File: src/rtl/timer_csr_if.sv
// rtl/timer_csr_if.sv - AXI4-Lite bus bundle for the timer_csr register bank
// Ports (slave view):
//   aw*  write address  (awaddr, awvalid in; awready out)
//   w*   write data     (wdata, wstrb, wvalid in; wready out)
//   b*   write response (bresp, bvalid out; bready in)
//   ar*  read address   (araddr, arvalid in; arready out)
//   r*   read data      (rdata, rresp, rvalid out; rready in)
interface timer_csr_if #(
   parameter int ADDR_WIDTH = 6
);
   logic [ADDR_WIDTH-1:0] awaddr;
   logic                  awvalid;
   logic                  awready;
   logic [31:0]           wdata;
   logic [3:0]            wstrb;
   logic                  wvalid;
   logic                  wready;
   logic [1:0]            bresp;
   logic                  bvalid;
   logic                  bready;
   logic [ADDR_WIDTH-1:0] araddr;
   logic                  arvalid;
   logic                  arready;
   logic [31:0]           rdata;
   logic [1:0]            rresp;
   logic                  rvalid;
   logic                  rready;

   modport master (
      output awaddr, awvalid, wdata, wstrb, wvalid, bready, araddr, arvalid, rready,
      input  awready, wready, bresp, bvalid, arready, rdata, rresp, rvalid
   );

   modport slave (
      input  awaddr, awvalid, wdata, wstrb, wvalid, bready, araddr, arvalid, rready,
      output awready, wready, bresp, bvalid, arready, rdata, rresp, rvalid
   );
endinterface

File: src/rtl/timer_csr.sv
// rtl/timer_csr.sv - AXI4-Lite control/status register bank for the two-channel timer_counter
// Ports:
//   clk, rst_n            clock, asynchronous active-low reset
//   s_axi                 AXI4-Lite slave (timer_csr_if.slave)
//   o_cnt0_*, o_cnt1_*    counter control bits and load/compare values
//   i_cnt0_done/_value    counter 0 done pulse and live value
//   i_cnt1_done/_value    counter 1 done pulse and live value
//   o_irq                 registered level interrupt, |(IRQ_STATUS & IRQ_ENABLE)
module timer_csr #(
   parameter int ADDR_WIDTH = 6
) (
   input  logic        clk,
   input  logic        rst_n,
   timer_csr_if.slave  s_axi,
   output logic        o_cnt0_en,
   output logic        o_cnt0_reload,
   output logic        o_cnt0_count_up,
   output logic        o_cnt1_en,
   output logic        o_cnt1_reload,
   output logic        o_cnt1_count_up,
   output logic        o_cnt1_src,
   output logic [31:0] o_cnt0_load_value,
   output logic [31:0] o_cnt0_compare_value,
   output logic [31:0] o_cnt1_load_value,
   output logic [31:0] o_cnt1_compare_value,
   input  logic        i_cnt0_done,
   input  logic        i_cnt1_done,
   input  logic [31:0] i_cnt0_value,
   input  logic [31:0] i_cnt1_value,
   output logic        o_irq
);

   localparam logic [3:0]  OFF_CTRL       = 4'h0;
   localparam logic [3:0]  OFF_CNT0_LOAD  = 4'h1;
   localparam logic [3:0]  OFF_CNT0_CMP   = 4'h2;
   localparam logic [3:0]  OFF_CNT1_LOAD  = 4'h3;
   localparam logic [3:0]  OFF_CNT1_CMP   = 4'h4;
   localparam logic [3:0]  OFF_CNT0_VALUE = 4'h5;
   localparam logic [3:0]  OFF_CNT1_VALUE = 4'h6;
   localparam logic [3:0]  OFF_IRQ_STATUS = 4'h7;
   localparam logic [3:0]  OFF_IRQ_ENABLE = 4'h8;
   localparam logic [31:0] CTRL_MASK      = 32'h0000_0F07;
   localparam logic [1:0]  RESP_OKAY      = 2'b00;
   localparam logic [1:0]  RESP_SLVERR    = 2'b10;

   typedef enum logic [1:0] {W_IDLE, W_COLLECT, W_RESP} wr_state_t;
   typedef enum logic {R_IDLE, R_DATA} rd_state_t;

   wr_state_t   wr_state, wr_state_nxt;
   rd_state_t   rd_state, rd_state_nxt;

   // Holds every ready low for the first cycle after reset release.
   logic        ready_en;

   logic        aw_held, w_held;
   logic [3:0]  aw_off_q;
   logic [31:0] w_data_q;
   logic [3:0]  w_strb_q;
   logic [1:0]  bresp_q;
   logic        wr_commit;
   logic        aw_ready_c, w_ready_c, ar_ready_c;
   logic        aw_hs, w_hs, ar_hs;

   logic [31:0] rdata_q;
   logic [1:0]  rresp_q;
   logic [31:0] rd_data;
   logic        rd_err;

   logic [31:0] ctrl_q, load0_q, cmp0_q, load1_q, cmp1_q;
   logic [1:0]  irq_status_q, irq_enable_q, irq_clr;
   logic        irq_q;

   // Byte-address lanes below the register word are don't-care.
   logic        unused_addr_bits;
   assign unused_addr_bits = ^{s_axi.awaddr[1:0], s_axi.araddr[1:0]};

   function automatic logic [31:0] apply_strb(input logic [31:0] old_val,
                                              input logic [31:0] new_val,
                                              input logic [3:0]  strb);
      logic [31:0] res;
      for (int i = 0; i < 4; i++) begin
         res[i*8 +: 8] = strb[i] ? new_val[i*8 +: 8] : old_val[i*8 +: 8];
      end
      return res;
   endfunction

   always_ff @(posedge clk or negedge rst_n) begin
      if (!rst_n) ready_en <= 1'b0;
      else        ready_en <= 1'b1;
   end

   // ---------------- write path ----------------
   assign aw_ready_c = ready_en && !aw_held && (wr_state != W_RESP);
   assign w_ready_c  = ready_en && !w_held  && (wr_state != W_RESP);
   assign aw_hs      = s_axi.awvalid && aw_ready_c;
   assign w_hs       = s_axi.wvalid  && w_ready_c;

   always_ff @(posedge clk or negedge rst_n) begin
      if (!rst_n) wr_state <= W_IDLE;
      else        wr_state <= wr_state_nxt;
   end

   // The commit happens once both halves sit in their buffers, so the
   // register update always lands one edge after the later handshake.
   always_comb begin
      wr_state_nxt = wr_state;
      wr_commit    = 1'b0;
      case (wr_state)
         W_IDLE, W_COLLECT: begin
            if (aw_held && w_held) begin
               wr_commit    = 1'b1;
               wr_state_nxt = W_RESP;
            end else if (aw_held || w_held || aw_hs || w_hs) begin
               wr_state_nxt = W_COLLECT;
            end
         end
         W_RESP: begin
            if (s_axi.bready) wr_state_nxt = W_IDLE;
         end
         default: wr_state_nxt = W_IDLE;
      endcase
   end

   always_ff @(posedge clk or negedge rst_n) begin
      if (!rst_n) begin
         aw_held  <= 1'b0;
         w_held   <= 1'b0;
         aw_off_q <= 4'h0;
         w_data_q <= 32'h0;
         w_strb_q <= 4'h0;
         bresp_q  <= RESP_OKAY;
      end else if (wr_commit) begin
         aw_held <= 1'b0;
         w_held  <= 1'b0;
         bresp_q <= (aw_off_q <= OFF_IRQ_ENABLE) ? RESP_OKAY : RESP_SLVERR;
      end else begin
         if (aw_hs) begin
            aw_held  <= 1'b1;
            aw_off_q <= s_axi.awaddr[5:2];
         end
         if (w_hs) begin
            w_held   <= 1'b1;
            w_data_q <= s_axi.wdata;
            w_strb_q <= s_axi.wstrb;
         end
      end
   end

   assign s_axi.awready = aw_ready_c;
   assign s_axi.wready  = w_ready_c;
   assign s_axi.bvalid  = (wr_state == W_RESP);
   assign s_axi.bresp   = bresp_q;

   // ---------------- register file ----------------
   always_ff @(posedge clk or negedge rst_n) begin
      if (!rst_n) begin
         ctrl_q       <= 32'h0;
         load0_q      <= 32'h0;
         cmp0_q       <= 32'h0;
         load1_q      <= 32'h0;
         cmp1_q       <= 32'h0;
         irq_enable_q <= 2'b00;
      end else if (wr_commit) begin
         case (aw_off_q)
            OFF_CTRL:       ctrl_q  <= apply_strb(ctrl_q, w_data_q, w_strb_q) & CTRL_MASK;
            OFF_CNT0_LOAD:  load0_q <= apply_strb(load0_q, w_data_q, w_strb_q);
            OFF_CNT0_CMP:   cmp0_q  <= apply_strb(cmp0_q, w_data_q, w_strb_q);
            OFF_CNT1_LOAD:  load1_q <= apply_strb(load1_q, w_data_q, w_strb_q);
            OFF_CNT1_CMP:   cmp1_q  <= apply_strb(cmp1_q, w_data_q, w_strb_q);
            OFF_IRQ_ENABLE: if (w_strb_q[0]) irq_enable_q <= w_data_q[1:0];
            default: ;
         endcase
      end
   end

   // W1C on byte lane 0; a done pulse in the same cycle outranks the clear.
   assign irq_clr = (wr_commit && (aw_off_q == OFF_IRQ_STATUS) && w_strb_q[0])
                    ? w_data_q[1:0] : 2'b00;

   always_ff @(posedge clk or negedge rst_n) begin
      if (!rst_n) begin
         irq_status_q <= 2'b00;
         irq_q        <= 1'b0;
      end else begin
         irq_status_q <= (irq_status_q & ~irq_clr) | {i_cnt1_done, i_cnt0_done};
         irq_q        <= |(irq_status_q & irq_enable_q);
      end
   end

   // ---------------- read path ----------------
   assign ar_ready_c = ready_en && (rd_state == R_IDLE);
   assign ar_hs      = s_axi.arvalid && ar_ready_c;

   always_ff @(posedge clk or negedge rst_n) begin
      if (!rst_n) rd_state <= R_IDLE;
      else        rd_state <= rd_state_nxt;
   end

   always_comb begin
      rd_state_nxt = rd_state;
      case (rd_state)
         R_IDLE: if (ar_hs) rd_state_nxt = R_DATA;
         R_DATA: if (s_axi.rready) rd_state_nxt = R_IDLE;
         default: rd_state_nxt = R_IDLE;
      endcase
   end

   always_comb begin
      rd_data = 32'h0;
      rd_err  = 1'b0;
      case (s_axi.araddr[5:2])
         OFF_CTRL:       rd_data = ctrl_q;
         OFF_CNT0_LOAD:  rd_data = load0_q;
         OFF_CNT0_CMP:   rd_data = cmp0_q;
         OFF_CNT1_LOAD:  rd_data = load1_q;
         OFF_CNT1_CMP:   rd_data = cmp1_q;
         OFF_CNT0_VALUE: rd_data = i_cnt0_value;
         OFF_CNT1_VALUE: rd_data = i_cnt1_value;
         OFF_IRQ_STATUS: rd_data = {30'h0, irq_status_q};
         OFF_IRQ_ENABLE: rd_data = {30'h0, irq_enable_q};
         default:        rd_err  = 1'b1;
      endcase
   end

   always_ff @(posedge clk or negedge rst_n) begin
      if (!rst_n) begin
         rdata_q <= 32'h0;
         rresp_q <= RESP_OKAY;
      end else if (ar_hs) begin
         rdata_q <= rd_data;
         rresp_q <= rd_err ? RESP_SLVERR : RESP_OKAY;
      end
   end

   assign s_axi.arready = ar_ready_c;
   assign s_axi.rvalid  = (rd_state == R_DATA);
   assign s_axi.rdata   = rdata_q;
   assign s_axi.rresp   = rresp_q;

   // ---------------- counter-facing outputs ----------------
   assign o_cnt0_en            = ctrl_q[0];
   assign o_cnt0_reload        = ctrl_q[1];
   assign o_cnt0_count_up      = ctrl_q[2];
   assign o_cnt1_en            = ctrl_q[8];
   assign o_cnt1_reload        = ctrl_q[9];
   assign o_cnt1_count_up      = ctrl_q[10];
   assign o_cnt1_src           = ctrl_q[11];
   assign o_cnt0_load_value    = load0_q;
   assign o_cnt0_compare_value = cmp0_q;
   assign o_cnt1_load_value    = load1_q;
   assign o_cnt1_compare_value = cmp1_q;
   assign o_irq                = irq_q;

endmodule

File: src/flat_wrapper.sv
// flat-port wrapper written by rule: the top's interface ports become plain ports
module timer_csr_flat 
#(
   parameter int ADDR_WIDTH = 6
)
  (clk, rst_n, o_cnt0_en, o_cnt0_reload, o_cnt0_count_up, o_cnt1_en, o_cnt1_reload, o_cnt1_count_up, o_cnt1_src, o_cnt0_load_value, o_cnt0_compare_value, o_cnt1_load_value, o_cnt1_compare_value, i_cnt0_done, i_cnt1_done, i_cnt0_value, i_cnt1_value, o_irq, s_axi_awaddr, s_axi_awvalid, s_axi_wdata, s_axi_wstrb, s_axi_wvalid, s_axi_bready, s_axi_araddr, s_axi_arvalid, s_axi_rready, s_axi_awready, s_axi_wready, s_axi_bresp, s_axi_bvalid, s_axi_arready, s_axi_rdata, s_axi_rresp, s_axi_rvalid);
  timer_csr_if #(.ADDR_WIDTH(ADDR_WIDTH)) s_axi_i ();
  input  logic clk;
  input  logic rst_n;
  output logic o_cnt0_en;
  output logic o_cnt0_reload;
  output logic o_cnt0_count_up;
  output logic o_cnt1_en;
  output logic o_cnt1_reload;
  output logic o_cnt1_count_up;
  output logic o_cnt1_src;
  output logic [31:0] o_cnt0_load_value;
  output logic [31:0] o_cnt0_compare_value;
  output logic [31:0] o_cnt1_load_value;
  output logic [31:0] o_cnt1_compare_value;
  input  logic i_cnt0_done;
  input  logic i_cnt1_done;
  input  logic [31:0] i_cnt0_value;
  input  logic [31:0] i_cnt1_value;
  output logic o_irq;
  input wire logic [$bits(s_axi_i.awaddr)-1:0] s_axi_awaddr;
  input wire logic [$bits(s_axi_i.awvalid)-1:0] s_axi_awvalid;
  input wire logic [$bits(s_axi_i.wdata)-1:0] s_axi_wdata;
  input wire logic [$bits(s_axi_i.wstrb)-1:0] s_axi_wstrb;
  input wire logic [$bits(s_axi_i.wvalid)-1:0] s_axi_wvalid;
  input wire logic [$bits(s_axi_i.bready)-1:0] s_axi_bready;
  input wire logic [$bits(s_axi_i.araddr)-1:0] s_axi_araddr;
  input wire logic [$bits(s_axi_i.arvalid)-1:0] s_axi_arvalid;
  input wire logic [$bits(s_axi_i.rready)-1:0] s_axi_rready;
  output wire logic [$bits(s_axi_i.awready)-1:0] s_axi_awready;
  output wire logic [$bits(s_axi_i.wready)-1:0] s_axi_wready;
  output wire logic [$bits(s_axi_i.bresp)-1:0] s_axi_bresp;
  output wire logic [$bits(s_axi_i.bvalid)-1:0] s_axi_bvalid;
  output wire logic [$bits(s_axi_i.arready)-1:0] s_axi_arready;
  output wire logic [$bits(s_axi_i.rdata)-1:0] s_axi_rdata;
  output wire logic [$bits(s_axi_i.rresp)-1:0] s_axi_rresp;
  output wire logic [$bits(s_axi_i.rvalid)-1:0] s_axi_rvalid;
  assign s_axi_i.awaddr = s_axi_awaddr;
  assign s_axi_i.awvalid = s_axi_awvalid;
  assign s_axi_i.wdata = s_axi_wdata;
  assign s_axi_i.wstrb = s_axi_wstrb;
  assign s_axi_i.wvalid = s_axi_wvalid;
  assign s_axi_i.bready = s_axi_bready;
  assign s_axi_i.araddr = s_axi_araddr;
  assign s_axi_i.arvalid = s_axi_arvalid;
  assign s_axi_i.rready = s_axi_rready;
  assign s_axi_awready = s_axi_i.awready;
  assign s_axi_wready = s_axi_i.wready;
  assign s_axi_bresp = s_axi_i.bresp;
  assign s_axi_bvalid = s_axi_i.bvalid;
  assign s_axi_arready = s_axi_i.arready;
  assign s_axi_rdata = s_axi_i.rdata;
  assign s_axi_rresp = s_axi_i.rresp;
  assign s_axi_rvalid = s_axi_i.rvalid;
  timer_csr #(.ADDR_WIDTH(ADDR_WIDTH)) u_core (.clk(clk), .rst_n(rst_n), .s_axi(s_axi_i), .o_cnt0_en(o_cnt0_en), .o_cnt0_reload(o_cnt0_reload), .o_cnt0_count_up(o_cnt0_count_up), .o_cnt1_en(o_cnt1_en), .o_cnt1_reload(o_cnt1_reload), .o_cnt1_count_up(o_cnt1_count_up), .o_cnt1_src(o_cnt1_src), .o_cnt0_load_value(o_cnt0_load_value), .o_cnt0_compare_value(o_cnt0_compare_value), .o_cnt1_load_value(o_cnt1_load_value), .o_cnt1_compare_value(o_cnt1_compare_value), .i_cnt0_done(i_cnt0_done), .i_cnt1_done(i_cnt1_done), .i_cnt0_value(i_cnt0_value), .i_cnt1_value(i_cnt1_value), .o_irq(o_irq));
endmodule
File: config.mk
export PLATFORM = ihp-sg13g2
export DESIGN_NAME = timer_csr_flat
export DESIGN_NICKNAME = d
export VERILOG_FILES = /design/src/rtl/timer_csr_if.sv /design/src/rtl/timer_csr.sv /design/src/flat_wrapper.sv
export SDC_FILE = /design/constraint.sdc
export NUM_CORES = 1
export LEC_CHECK = 0
export ABC_AREA = 1
export BUFFER_PORTS_ARGS = -buffer_cell sg13g2_buf_2
export CORE_UTILIZATION = 32
export CTS_CLUSTER_DIAMETER = 200
export DETAILED_ROUTE_END_ITERATION = 10
export HOLD_SLACK_MARGIN = 0.03
export PLACE_DENSITY = 0.55
export SETUP_SLACK_MARGIN = 0.5
export SYNTH_ARGS = -nofsm -noshare
export SYNTH_HDL_FRONTEND = slang
export SYNTH_SLANG_ARGS = --single-unit
File: constraint.sdc
create_clock -name clk -period 1.4 [get_ports clk]
set_input_delay 0.07 -clock clk [delete_from_list [all_inputs] [get_ports clk]]
set_output_delay 0.07 -clock clk [all_outputs]
set_load 0.03 [all_outputs]
After elaboration in Yosys (flattened, before gate mapping)
Index checks and enable logic that the tools add are counted.
{"block": "classes", "order_cmp": 1, "eq_ne": 19, "n_mux": 17, "bitwise_logic": 6, "n_reduce_logical": 46}
{"operator": "$pmux W32 S9", "count": 1}
{"operator": "$reduce_and A3 Y1", "count": 19}
{"operator": "$eq A4 B3 Y1 const B", "count": 6}
{"operator": "$eq A4 B2 Y1 const B", "count": 4}
{"operator": "$mux W2", "count": 6}
{"operator": "$logic_and A1 B1 Y1", "count": 11}
{"operator": "$reduce_or A9 Y1", "count": 1}
{"operator": "$eq A4 B1 Y1 const B", "count": 2}
{"operator": "$eq A4 B4 Y1 const B", "count": 2}
{"operator": "$logic_not A4 Y1", "count": 2}
{"operator": "$mux W1", "count": 8}
{"operator": "$reduce_and A2 Y1", "count": 3}
{"operator": "$and A2 B2 Y2", "count": 2}
{"operator": "$le A4 B4 Y1 const B", "count": 1}
{"operator": "$ne A2 B2 Y1 const B", "count": 2}
{"operator": "$pmux W2 S2", "count": 1}
{"operator": "$reduce_bool A2 Y1", "count": 2}
{"operator": "$reduce_or A2 Y1", "count": 2}
{"operator": "$logic_or A1 B1 Y1", "count": 3}
{"operator": "$ne A3 B1 Y1 const B", "count": 1}
{"operator": "$eq A2 B1 Y1 const B", "count": 1}
{"operator": "$eq A2 B2 Y1 const B", "count": 1}
{"operator": "$logic_not A1 Y1", "count": 2}
{"operator": "$logic_not A2 Y1", "count": 1}
{"operator": "4 further kinds", "count": 5}
{"block": "word_totals", "regBits": 222, "output_inout_bits": 177, "word_cells": 121}

Logic depth before layout (Yosys ltp)
Gate-level depths: netlist of the first run.
{"block": "logic_depth", "depth_word": 9, "mapped_depth": 10, "ltp_nobuf": 8}

Worst setup path after synthesis of the first run
OpenSTA, ideal clock, no wires.
{"block": "synth_timing", "path_kind": "reg2reg", "start": "register u_core.wr_state[1]", "end": "register u_core.w_strb_q[1]", "t_arrival_ps": 1226, "required_ps": 1278, "setup_slack_ps": 52, "path_stages_with_launch": 8, "n_path_buf": 2, "period_less_slack_ps": 1348, "cell_sequence": "dfrbpq_1 > inv_8 > nor2_1 > nor3_1 > nand2_1 > buf_2 > buf_2 > mux2_1"}
{"block": "synth_via", "elab_cells_between_ends": 9, "classes_between": "eq/ne (2); mux (1); bitwise (1); reduce/logical (5)"}
{"item": "start: declaration", "line": "timer_csr.sv:49", "rtl": "wr_state_t wr_state, wr_state_nxt;"}
{"item": "start signal: assignment", "line": "timer_csr.sv:100", "rtl": "else wr_state <= wr_state_nxt;"}
{"item": "$ne A2 B2 Y1", "line": "timer_csr.sv:94", "rtl": "assign w_ready_c = ready_en && !w_held && (wr_state != W_RESP);"}
{"item": "$logic_and A1 B1 Y1", "line": "timer_csr.sv:94"}
{"item": "net s_axi_wready", "line": "flat_wrapper.sv:36", "rtl": "output wire logic [$bits(s_axi_i.wready)-1:0] s_axi_wready;"}
{"item": "$logic_and A1 B1 Y1", "line": "timer_csr.sv:96", "rtl": "assign w_hs = s_axi.wvalid && w_ready_c;"}
{"item": "$reduce_and A2 Y1 (no source line)"}
{"item": "end signal: assignment", "line": "timer_csr.sv:144", "rtl": "w_strb_q <= s_axi.wstrb;"}
{"item": "end: declaration", "line": "timer_csr.sv:58", "rtl": "logic [3:0] w_strb_q;"}
The timed path passes the listed nets, and every way through them passes these cells.
A chain may end at the register's enable or synchronous reset.

Worst setup path in the final report of the first run
{"block": "layout_timing", "start": "register u_core.wr_state[1]", "end": "register u_core.load1_q[27], in the netlist u_core.o_cnt1_load_value[27]"}
{"block": "layout_via", "elab_chain_cells": 4, "elab_cells_between_ends": 5, "classes_between": "eq/ne (1); mux (1); reduce/logical (3)"}
{"item": "$eq A2 B1 Y1 or $logic_not A2 Y1 (tied branches)", "line": "timer_csr.sv:108", "rtl": "case (wr_state)"}
{"item": "$reduce_or A2 Y1 *", "line": "timer_csr.sv:108"}
{"item": "$mux W1 *", "line": "timer_csr.sv:108"}
{"item": "$reduce_and A3 Y1 (no source line) *"}
{"item": "end signal: assignment", "line": "timer_csr.sv:168", "rtl": "OFF_CNT1_LOAD: load1_q <= apply_strb(load1_q, w_data_q, w_strb_q);"}
{"item": "end: declaration", "line": "timer_csr.sv:69", "rtl": "logic [31:0] ctrl_q, load0_q, cmp0_q, load1_q, cmp1_q;"}
Mark *: on every way between the ends. The rest lies on a longest branch, timed or not.

==> impl_metrics.csv, run 1 <==
group,metric,value,unit
clock_network,clockBufferDepth,3,
placed_design,place_area,22800,um2
status,status,"finished, final reports clean",
yosys,synthFlopType,"dfrbpq_1",
floorplanning,die_height,281,um
critical_path,worstPathMaxFanout,6,
power,p_clk_share,20.0,%
critical_path,r2r_setup_slack,100,ps
floorplanning,fp.dieArea,79100,um2
detailed_routing,metal3_length,25700,um
clock_network,clock_latency,300,ps
critical_path,crit_type,"flip-flop to flip-flop",
detailed_routing,wirelength,56400,um
critical_path,critPathCaptureType,"flip-flop",
worst_hold_path,min_from,"i_cnt1_value[9]",
clock_network,clk_pin_slew,30,ps
detailed_routing,antenna_left,0,
power,ir_worst_vdd,10900,uV
yosys,yosys.area.top_type,"dfrbpq_1",
power,power.density,901,nW/um2
critical_path,worstPathRequired,1590,ps
finish,n_fill_cell,3533,
sta,whs,58.9,ps
critical_path,reg2reg_from,"u_core.wr_state[1]",
grt,antenna_found_initial,0,
grt,grt_remaining_overflow,0,
clock_network,cts.sinks,220,
sta,drv_slew,0,
detailed_routing,route.metal4.wl,1460,um
critical_path,r2r-end,"u_core.o_cnt1_load_value[27]",
worst_hold_path,min_path_type,"input pin to flip-flop",
floorplanning,taps,0,
detailed_routing,drt_iter0_markers,470,
yosys,ys_top_cells_by_area,"dfrbpq_1 56%, nand2_1 9.8%, o21ai_1 6.8%",
grt,grt_pass1_vias,10500,
detailed_routing,routed_via_density,5.68,
floorplanning,fp.dieW,281,um
sta,drv_fanout,0,
yosys,yosys.area.top_type_share,55.5,%
floorplanning,core_area,59500,um2
detailed_routing,via_count,10100,
job,maxCapViolations,0,
grt,grt_usage,9.07,%
critical_path,crit_arrival,1480,ps
power,switching_share,28.7,%
grt,grt_pass1_wl,82200,um
yosys,synth_seq_cells,220,
finish,layout-area-overhead-vs-synth,42.6,%
clock_network,cts_htree_levels,2,
placed_design,portBuffers,291,
sta,fin_crit,1300,ps
power,internal_power,17800,uW
finish,drive_above_1_share,35.3,%
critical_path,start_kind,"flip-flop",
placed_design,hpwl,43100,um
floorplanning,start_util,32.6,%
power,seqPwrFrac,52.2,%
detailed_routing,wl_metal2,29100,um
finish,diodes,0,
critical_path,crit_start,"u_core.wr_state[1]",
yosys,synth.distinct_cells,30,
detailed_routing,wl_per_cell,31.6,um
grt,grt_max_degree,9,
sta,relSlewSlack,89.0,%
floorplanning,io_pins,298,
clock_network,numCtsBuffers,33,
yosys,yosysMostFrequentCell,"nand2_1",
yosys,netlist_area,19400,um2
detailed_routing,dr.pass1.iters,4,
critical_path,crit_end,"u_core.o_cnt1_load_value[27]",
yosys,yosysSeqAreaShare,55.5,%
power,power_frac_comb,27.8,%
finish,nets,1905,
sta,clock.fmax,0.771,GHz
yosys,syn-mean-instance-area,15.5,um2
yosys,syn_inst,1248,
floorplanning,num_rows,64,
sta,fin_crit_sh,92.6,%
sta,skew,4.82,ps
power,p_leak,2.21,uW
clock_network,cts_root_buffer,"buf_8",
sta,rsz0062_at_grt,"true",
yosys,yosys_warnings,1,
critical_path,r2r_cells,11,
sta,hold_viol_final,0,
finish,final_area,27700,um2
placed_design,gp_congestion,0.573,
yosys,yosys-top-cells-count,"263 x nand2_1, 220 x dfrbpq_1, 145 x o21ai_1",
power,total_power,24900,uW
sta,setup_viol,0,
power,p_sw,7160,uW
detailed_routing,drc,0,
sta,worstMarginPinSlew,276,ps
clock_network,cts_tree,"built",
## metrics by stage
step	setup slack (ps)	std cells	setup TNS, ps	util, %
5_1_grt	53.7	1783	0	46.6
4_1_cts	114	1770	0	45.5
6_report	103	1783	0	46.6
3_5_place_dp	-161	1631	-1610	38.4
2_1_floorplan	275	1249	0	-
3_3_place_gp	-159	1631	-1390	38.4
## final cells by class
type / instances / area [um2] / area share, %
tie cells: 3 / 21.8 / 0.0787
clock inverters: 1 / 10.9 / 0.0393
clock buffers: 33 / 1390 / 5.01
inverters: 114 / 655 / 2.37
flip-flops and latches: 220 / 10800 / 39.0
multi-input cells: 831 / 7500 / 27.1
repair buffers: 581 / 7310 / 26.4
## cell usage in the layout (no fill, tap or decap), drive strengths merged
cell type and n:
and3 1, nand3 83, a21o 1, nor2b 89
tielo 2, dfrbpq 220, a21oi 70, nand4 8
nand2 270, nor4 1, o21ai 145, mux2 4
nor3 38, nand2b 3, and2 2, inv 115
tiehi 1, nor2 116, buf 564, dlygate4sd3 50
## routing by layer
metal	track usage, %	up-vias	share of wire, %
Metal4	0.292	0	2.6
Metal1	-	5240	-
Metal2	21.5	4715	52
Metal3	15.1	165	46
Metal5	0	-	0
## registers in the layout, summed over array words and instances (netlist names), 4 cells and up
signal,count
u_core.o_cnt1_load_value,32
u_core.o_cnt0_load_value,32
u_core.aw_off_q,4
u_core.ctrl_q,7
u_core.o_cnt1_compare_value,32
u_core.w_strb_q,4
u_core.s_axi.rdata,32
u_core.w_data_q,32
u_core.o_cnt0_compare_value,32
## how the worst min path moves through the flow
stage | to | depth (start not counted) | slack (ps)
4_1_cts | u_core.s_axi.rdata[30] | 5 | 30
3_5_place_dp | u_core.irq_status_q[0] | 2 | 230
5_1_grt | u_core.s_axi.rdata[9] | 5 | 30
2_1_floorplan | u_core.aw_held | 0 | 170
3_3_place_gp | u_core.irq_status_q[0] | 2 | 230
6_report | u_core.s_axi.rdata[9] | 5 | 60
## repair_timing
action / CTS / global route
setup buffers: 56 / 12
hold buffers: 49 / 1
setup endpoints to repair: 216 / 220
gates resized for setup: 204 / 86
hold endpoints to repair: 48 / 1
gates cloned: 0 / 0
pin swaps: 37 / 30
## worst max-delay path, cell delays in order, from the launching register on
cell and delay [ps]:
dfrbpq_2 210, inv_8 30, buf_1 70, nor2b_2 110, nand3_1 150, buf_1 110
nor3_2 90, buf_8 130, buf_1 80, buf_2 90, nand3_1 70, nand2_1 40
## cells by family after synthesis
logic type | after synthesis | share of synthesized area [%]
AND/OR/NAND/NOR | 611 | 25.4
flip-flops | 220 | 55.5
AO/OA/AOI/OAI | 216 | 10.1
buffers and inverters | 195 | 8.50
multiplexers | 4 | 0.374
other | 2 | 0.0748
## power by group through the flow
stage,combinational (uW),clock (uW),sequential (uW)
4_1_cts,6740,5020,13000
6_report,6930,4990,13000
5_1_grt,7440,5240,13300
2_1_floorplan,2670,0,14100
3_3_place_gp,5920,0,13000
3_5_place_dp,5980,0,13000
No activity file was read; power rests on OpenSTA's default activity.
==> run 2: changes to the inputs <==
--- a/config.mk
+++ b/config.mk
@@ -7,11 +7,11 @@
 export LEC_CHECK = 0
 export ABC_AREA = 1
 export BUFFER_PORTS_ARGS = -buffer_cell sg13g2_buf_2
-export CORE_UTILIZATION = 32
+export CORE_UTILIZATION = 25
 export CTS_CLUSTER_DIAMETER = 200
 export DETAILED_ROUTE_END_ITERATION = 10
 export HOLD_SLACK_MARGIN = 0.03
-export PLACE_DENSITY = 0.55
+export PLACE_DENSITY = 0.45
 export SETUP_SLACK_MARGIN = 0.5
 export SYNTH_ARGS = -nofsm -noshare
 export SYNTH_HDL_FRONTEND = slang
==> constraint.sdc (replaced) <==
create_clock -name clk -period 1.6 [get_ports clk]
set_input_delay 0.08 -clock clk [delete_from_list [all_inputs] [get_ports clk]]
set_output_delay 0.08 -clock clk [all_outputs]
set_load 0.03 [all_outputs]
==> impl_metrics.csv, run 2 (synthesis results as in run 1) <==
group,metric,value,unit
power,ir_worst_vdd,12400,uV
detailed_routing,drt_iter0_markers,426,
placed_design,place_area,22600,um2
detailed_routing,metal3_length,27900,um
job,maxCapViolations,0,
clock_network,cts_tree,"built",
critical_path,r2r_cells,11,
critical_path,crit_start,"u_core.wr_state[1]",
sta,finalSetupTns,0,ps
floorplanning,fp.dieW,314,um
critical_path,crit_type,"flip-flop to flip-flop",
critical_path,reg2reg_from,"u_core.wr_state[1]",
detailed_routing,wl_per_cell,34.1,um
critical_path,r2r_setup_slack,340,ps
finish,final_common_cell,"buf_2",
sta,hold_viol_final,0,
detailed_routing,wl_metal2,31100,um
detailed_routing,dr.pass1.iters,4,
finish,final_area,26800,um2
floorplanning,core_area,76700,um2
critical_path,slowest_delay,200,ps
critical_path,r2r-end,"u_core.o_cnt0_load_value[5]",
sta,rsz0062_at_grt,"true",
sta,fin_crit_sh,78.8,%
floorplanning,start_util,25.3,%
sta,skew,8.74,ps
grt,grt_remaining_overflow,0,
detailed_routing,routed_via_density,5.63,
floorplanning,io_pins,298,
sta,setup_viol,0,
critical_path,path_cells,"inv_8 > nand3_1 > buf_4 > nor3_2 > buf_2 > buf_8 > nand3_1 > buf_1 > buf_2 > nand2_1 > o21ai_1",
critical_path,slowest_stage,"dfrbpq_2",
sta,relSlewSlack,88.7,%
clock_network,cts_root_buffer,"buf_16",
finish,drive_above_1_share,32.1,%
clock_network,clock_latency,260,ps
critical_path,critPathCaptureType,"flip-flop",
grt,grt_usage,7.75,%
finish,n_fill_cell,5049,
grt,grt_pass1_vias,10500,
sta,drv_fanout,0,
grt,grt_max_degree,9,
placed_design,hpwl,47400,um
placed_design,gp_congestion,0.550,
finish,diodes,0,
clock_network,clk_pin_slew,30,ps
power,power.density,817,nW/um2
floorplanning,taps,0,
critical_path,crit_end,"u_core.o_cnt0_load_value[5]",
detailed_routing,via_count,9845,
finish,layout-area-overhead-vs-synth,38.1,%
detailed_routing,wirelength,59700,um
floorplanning,die_height,314,um
grt,antenna_found_initial,0,
clock_network,numCtsBuffers,33,
finish,multiInputGateArea,7310,um2
finish,nets,1872,
critical_path,worstPathMaxFanout,8,
critical_path,crit_arrival,1390,ps
finish,seq_area,10800,um2
clock_network,cts_htree_levels,2,
power,p_leak,3.29,uW
status,status,"finished, final reports clean",
grt,grt_pass1_wl,85200,um
sta,drv_slew,0,
detailed_routing,route.metal4.wl,799,um
sta,worstMarginPinSlew,283,ps
finish,final_cell_mix,"327 x buf_2, 215 x dfrbpq_1, 191 x nand2_1",
worst_hold_path,min_path_type,"input pin to flip-flop",
critical_path,worstPathRequired,1730,ps
placed_design,portBuffers,291,
clock_network,cts.sinks,220,
sta,whs,97.2,ps
clock_network,clockBufferDepth,3,
sta,fin_crit,1260,ps
floorplanning,num_rows,73,
detailed_routing,drc,0,
detailed_routing,antenna_left,0,
critical_path,start_kind,"flip-flop",
floorplanning,fp.dieArea,98300,um2
sta,clock.fmax,0.793,GHz
==> run 2: changes by cell type in the layout (fill, tap and decap cells not counted), sizes merged <==
cell and change:
buf -28, dlygate4sd3 -5
==> run 2: worst max-delay path, delay by kind of cell, from the launching register on <==
kind | cells | cell delay [ps]
buf+inv | 6 | 520
simple gates | 4 | 360
compound gates | 1 | 60
flops | 1 | 200
==> run 2: stage by stage <==
| step | util (%) | total power [uW] | setup WS, ps | instances |
|---|---|---|---|---|
| floorplan | - | 14400 | 500 | 1249 |
| global placement | 29.4 | 16600 | 137 | 1628 |
| detailed placement | 29.4 | 16700 | 107 | 1629 |
| CTS | 33.7 | 21700 | 363 | 1739 |
| global route | 34.9 | 22900 | 241 | 1750 |
| finish | 34.9 | 21900 | 339 | 1750 |
==> run 2: worst min-delay path by stage <==
| stage | slack (ps) | end | start | depth (start not counted) |
|---|---|---|---|---|
| after floorplan | 180 | u_core.aw_held | rst_n | 0 |
| after global placement | 250 | u_core.irq_status_q[0] | i_cnt0_done | 2 |
| after detailed placement | 250 | u_core.irq_status_q[1] | i_cnt1_done | 2 |
| after CTS | 50 | u_core.aw_held | s_axi_awvalid | 3 |
| after global routing | 70 | u_core.aw_held | s_axi_awvalid | 4 |
| final | 100 | u_core.aw_held | s_axi_awvalid | 4 |
==> run 2: layout make-up <==
type	count	area share [%]
Clock inverter	1	0.0406
Clock buffer	33	5.59
Timing Repair Buffer	548	24.3
Multi-Input combinational cell	831	27.3
Sequential cell	220	40.3
Inverter	114	2.44
Tie cell	3	0.0813
==> run 2: timing repair <==
item | in CTS | in global routing
gates resized for setup | 150 | 115
setup endpoints to repair | 196 | 201
endpoints found under the hold margin | 45 | 0
hold buffers | 45 | 0
pin swaps | 21 | 30
setup buffers | 31 | 11
==> run 2: per-layer routing <==
| metal | GRT usage (%) | part of all wire, % |
|---|---|---|
| Metal2 | 18.1 | 52 |
| Metal3 | 13.1 | 47 |
| Metal4 | 0.151 | 1.3 |
| Metal5 | 0 | 0 |
==> run 2: where the power goes <==
group          switching, uW  internal [uW]  total [uW]
registers               1210          10200       11400
logic                   3430           2340        5770
clock network           1670           3010        4680
==> run 3: changes to the inputs <==
--- a/config.mk
+++ b/config.mk
@@ -5,13 +5,13 @@
 export SDC_FILE = /design/constraint.sdc
 export NUM_CORES = 1
 export LEC_CHECK = 0
-export ABC_AREA = 1
+export ABC_AREA = 0
 export BUFFER_PORTS_ARGS = -buffer_cell sg13g2_buf_2
 export CORE_UTILIZATION = 25
 export CTS_CLUSTER_DIAMETER = 200
 export DETAILED_ROUTE_END_ITERATION = 10
 export HOLD_SLACK_MARGIN = 0.03
-export PLACE_DENSITY = 0.45
+export PLACE_DENSITY = 0.46
 export SETUP_SLACK_MARGIN = 0.5
 export SYNTH_ARGS = -nofsm -noshare
 export SYNTH_HDL_FRONTEND = slang
==> constraint.sdc (replaced) <==
create_clock -name clk -period 1.3 [get_ports clk]
set_input_delay 0.065 -clock clk [delete_from_list [all_inputs] [get_ports clk]]
set_output_delay 0.065 -clock clk [all_outputs]
set_load 0.03 [all_outputs]
==> impl_metrics.csv, run 3 <==
group,metric,value,unit
yosys,synthFlopType,"dfrbpq_1",
critical_path,crit_arrival,1380,ps
sta,hold_viol_final,0,
grt,grt_pass1_vias,8335,
detailed_routing,dr.pass1.iters,4,
worst_hold_path,min_path_type,"input pin to flip-flop",
power,seqPwrFrac,54.8,%
yosys,syn_inst,774,
grt,grt_pass1_wl,74400,um
finish,instances_no_fill,1261,
critical_path,start_kind,"flip-flop",
critical_path,critPathCaptureType,"flip-flop",
power,p_clk_share,21.6,%
floorplanning,num_rows,71,
yosys,synth_seq_cells,220,
clock_network,cts_root_buffer,"buf_8",
sta,setup_viol,0,
yosys,yosysMostFrequentCell,"dfrbpq_1",
clock_network,numCtsBuffers,33,
job,maxCapViolations,0,
finish,diodes,0,
clock_network,clk_pin_slew,30,ps
power,ir_worst_vdd,14600,uV
yosys,yosysSeqAreaShare,58.3,%
detailed_routing,drc,0,
critical_path,slowest_stage,"or3_2",
sta,fin_crit_sh,92.0,%
floorplanning,io_pins,298,
placed_design,place_area,21500,um2
yosys,yosys.area.top_type,"dfrbpq_1",
clock_network,clock_latency,310,ps
power,power_frac_comb,23.6,%
floorplanning,fp.dieW,307,um
power,power.density,983,nW/um2
detailed_routing,routed_via_density,6.12,
power,p_leak,3.19,uW
sta,fin_crit,1200,ps
finish,final_common_cell,"buf_2",
detailed_routing,wl_per_cell,42.1,um
critical_path,slowest_delay,300,ps
yosys,ys_top_cells_by_area,"dfrbpq_1 58%, mux2_1 20%, a22oi_1 4.6%",
finish,final_area,25400,um2
sta,relSlewSlack,88.8,%
critical_path,r2r_cells,6,
floorplanning,die_height,307,um
finish,layout-area-overhead-vs-synth,37.5,%
critical_path,crit_type,"flip-flop to flip-flop",
floorplanning,fp.dieArea,94200,um2
finish,final_cell_mix,"296 x buf_2, 205 x mux2_1, 196 x dfrbpq_1",
sta,clock.fmax,0.836,GHz
clock_network,cts_htree_levels,2,
placed_design,portBuffers,291,
clock_network,clockBufferDepth,3,
sta,drv_slew,0,
floorplanning,taps,0,
finish,postLayoutCoreUtil,34.9,%
placed_design,gp_congestion,0.532,
clock_network,cts_tree,"built",
critical_path,path_cells,"nand3b_1 > or3_2 > buf_2 > nor2_2 > buf_8 > mux2_1",
detailed_routing,via_count,7720,
yosys,syn-mean-instance-area,23.9,um2
grt,grt_usage,7.16,%
floorplanning,core_area,72900,um2
floorplanning,start_util,25.4,%
placed_design,hpwl,41800,um
yosys,yosys.area.top_type_share,58.3,%
placed_design,placed_cells,1130,
sta,skew,13.7,ps
power,p_sw,6340,uW
yosys,netlist_area,18500,um2
grt,grt_remaining_overflow,0,
detailed_routing,antenna_left,0,
finish,nets,1383,
critical_path,worstPathMaxFanout,6,
critical_path,worstPathRequired,1490,ps
detailed_routing,wirelength,53000,um
detailed_routing,drt_iter0_markers,323,
sta,drv_fanout,0,
worst_hold_path,whs_path_depth,3,
power,internal_power,18600,uW
yosys,yosys_warnings,1,
yosys,yosys-top-cells-count,"220 x dfrbpq_1, 205 x mux2_1, 79 x a22oi_1",
finish,n_fill_cell,4551,
clock_network,cts.sinks,220,
finish,drive_above_1_share,39.4,%
sta,rsz0062_at_grt,"true",
yosys,synth.distinct_cells,35,
grt,grt_max_degree,9,
sta,worstMarginPinSlew,282,ps
status,status,"finished, final reports clean",
grt,antenna_found_initial,0,
power,switching_share,25.4,%
## run 3: cells by family after synthesis
kind of cell | synth area share (%)
mux | 20.7
buf+inv | 6.60
other cells | 0.0785
simple gates | 7.08
flops | 58.3
compound gates | 7.22
## run 3: final timing paths
kind	to	start	slack [ps]
setup / recovery	u_core.ctrl_q[9]	u_core.wr_state[1]	100
hold / removal	u_core.s_axi.rdata[11]	s_axi_araddr[5]	50
setup reg to reg	u_core.ctrl_q[9]	u_core.wr_state[1]	100
hold reg to reg	u_core.s_axi.bresp[1]	u_core.s_axi.bresp[1]	280
max in group asynchronous	u_core.o_cnt0_compare_value[5]	rst_n	730
min in group asynchronous	u_core.o_cnt1_compare_value[15]	rst_n	110
## run 3: cell type report
type | instances | area (um2) | area share [%]
Clock buffer | 33 | 1390 | 5.46
Sequential cell | 220 | 10800 | 42.6
Timing Repair Buffer | 522 | 6530 | 25.7
Tie cell | 3 | 21.8 | 0.0857
Multi-Input combinational cell | 470 | 6570 | 25.8
Inverter | 12 | 74.4 | 0.293
Clock inverter | 1 | 10.9 | 0.0428
## run 3: timing repair
action,CTS,global route
pin swaps,13,11
hold buffers,64,1
setup endpoints to repair,221,250
endpoints found under the hold margin,60,1
setup buffers,24,8
resized for setup,88,71
## run 3: through the flow
| stage | hold WS [ps] | power (uW) | setup TNS (ps) | setup WS [ps] |
|---|---|---|---|---|
| 2_1_floorplan | 139 | 16700 | 0 | 274 |
| 3_3_place_gp | 205 | 18900 | -31.8 | -13.8 |
| 3_5_place_dp | 212 | 19000 | -57.1 | -21.0 |
| 4_1_cts | 30.4 | 24800 | 0 | 96.9 |
| 5_1_grt | 31.8 | 26000 | 0 | 44.4 |
| 6_report | 49.8 | 25000 | 0 | 105 |
## run 3: routing by layer
metal / vias up / routed length, um / global-route usage [%] / share of wire (%)
Metal1: 3967 / - / - / -
Metal3: 77 / 23400 / 11.5 / 44
Metal5: - / 1 / 0 / 0.0019
Metal4: 2 / 448 / 0.0766 / 0.84
Metal2: 3674 / 29200 / 17.6 / 55
## run 3: worst max-delay path, delay by kind of cell, from the launching register on
family / cells / cell delay (ps)
mux: 1 / 150
flops: 1 / 190
simple gates: 3 / 530
buf+inv: 2 / 210
## run 3: power by group through the flow
stage / clock [uW] / sequential [uW] / combinational, uW
6_report: 5400 / 13700 / 5900
5_1_grt: 5740 / 14000 / 6260
4_1_cts: 5470 / 13700 / 5700
3_5_place_dp: 0 / 13800 / 5200
3_3_place_gp: 0 / 13700 / 5200
2_1_floorplan: 0 / 14400 / 2220
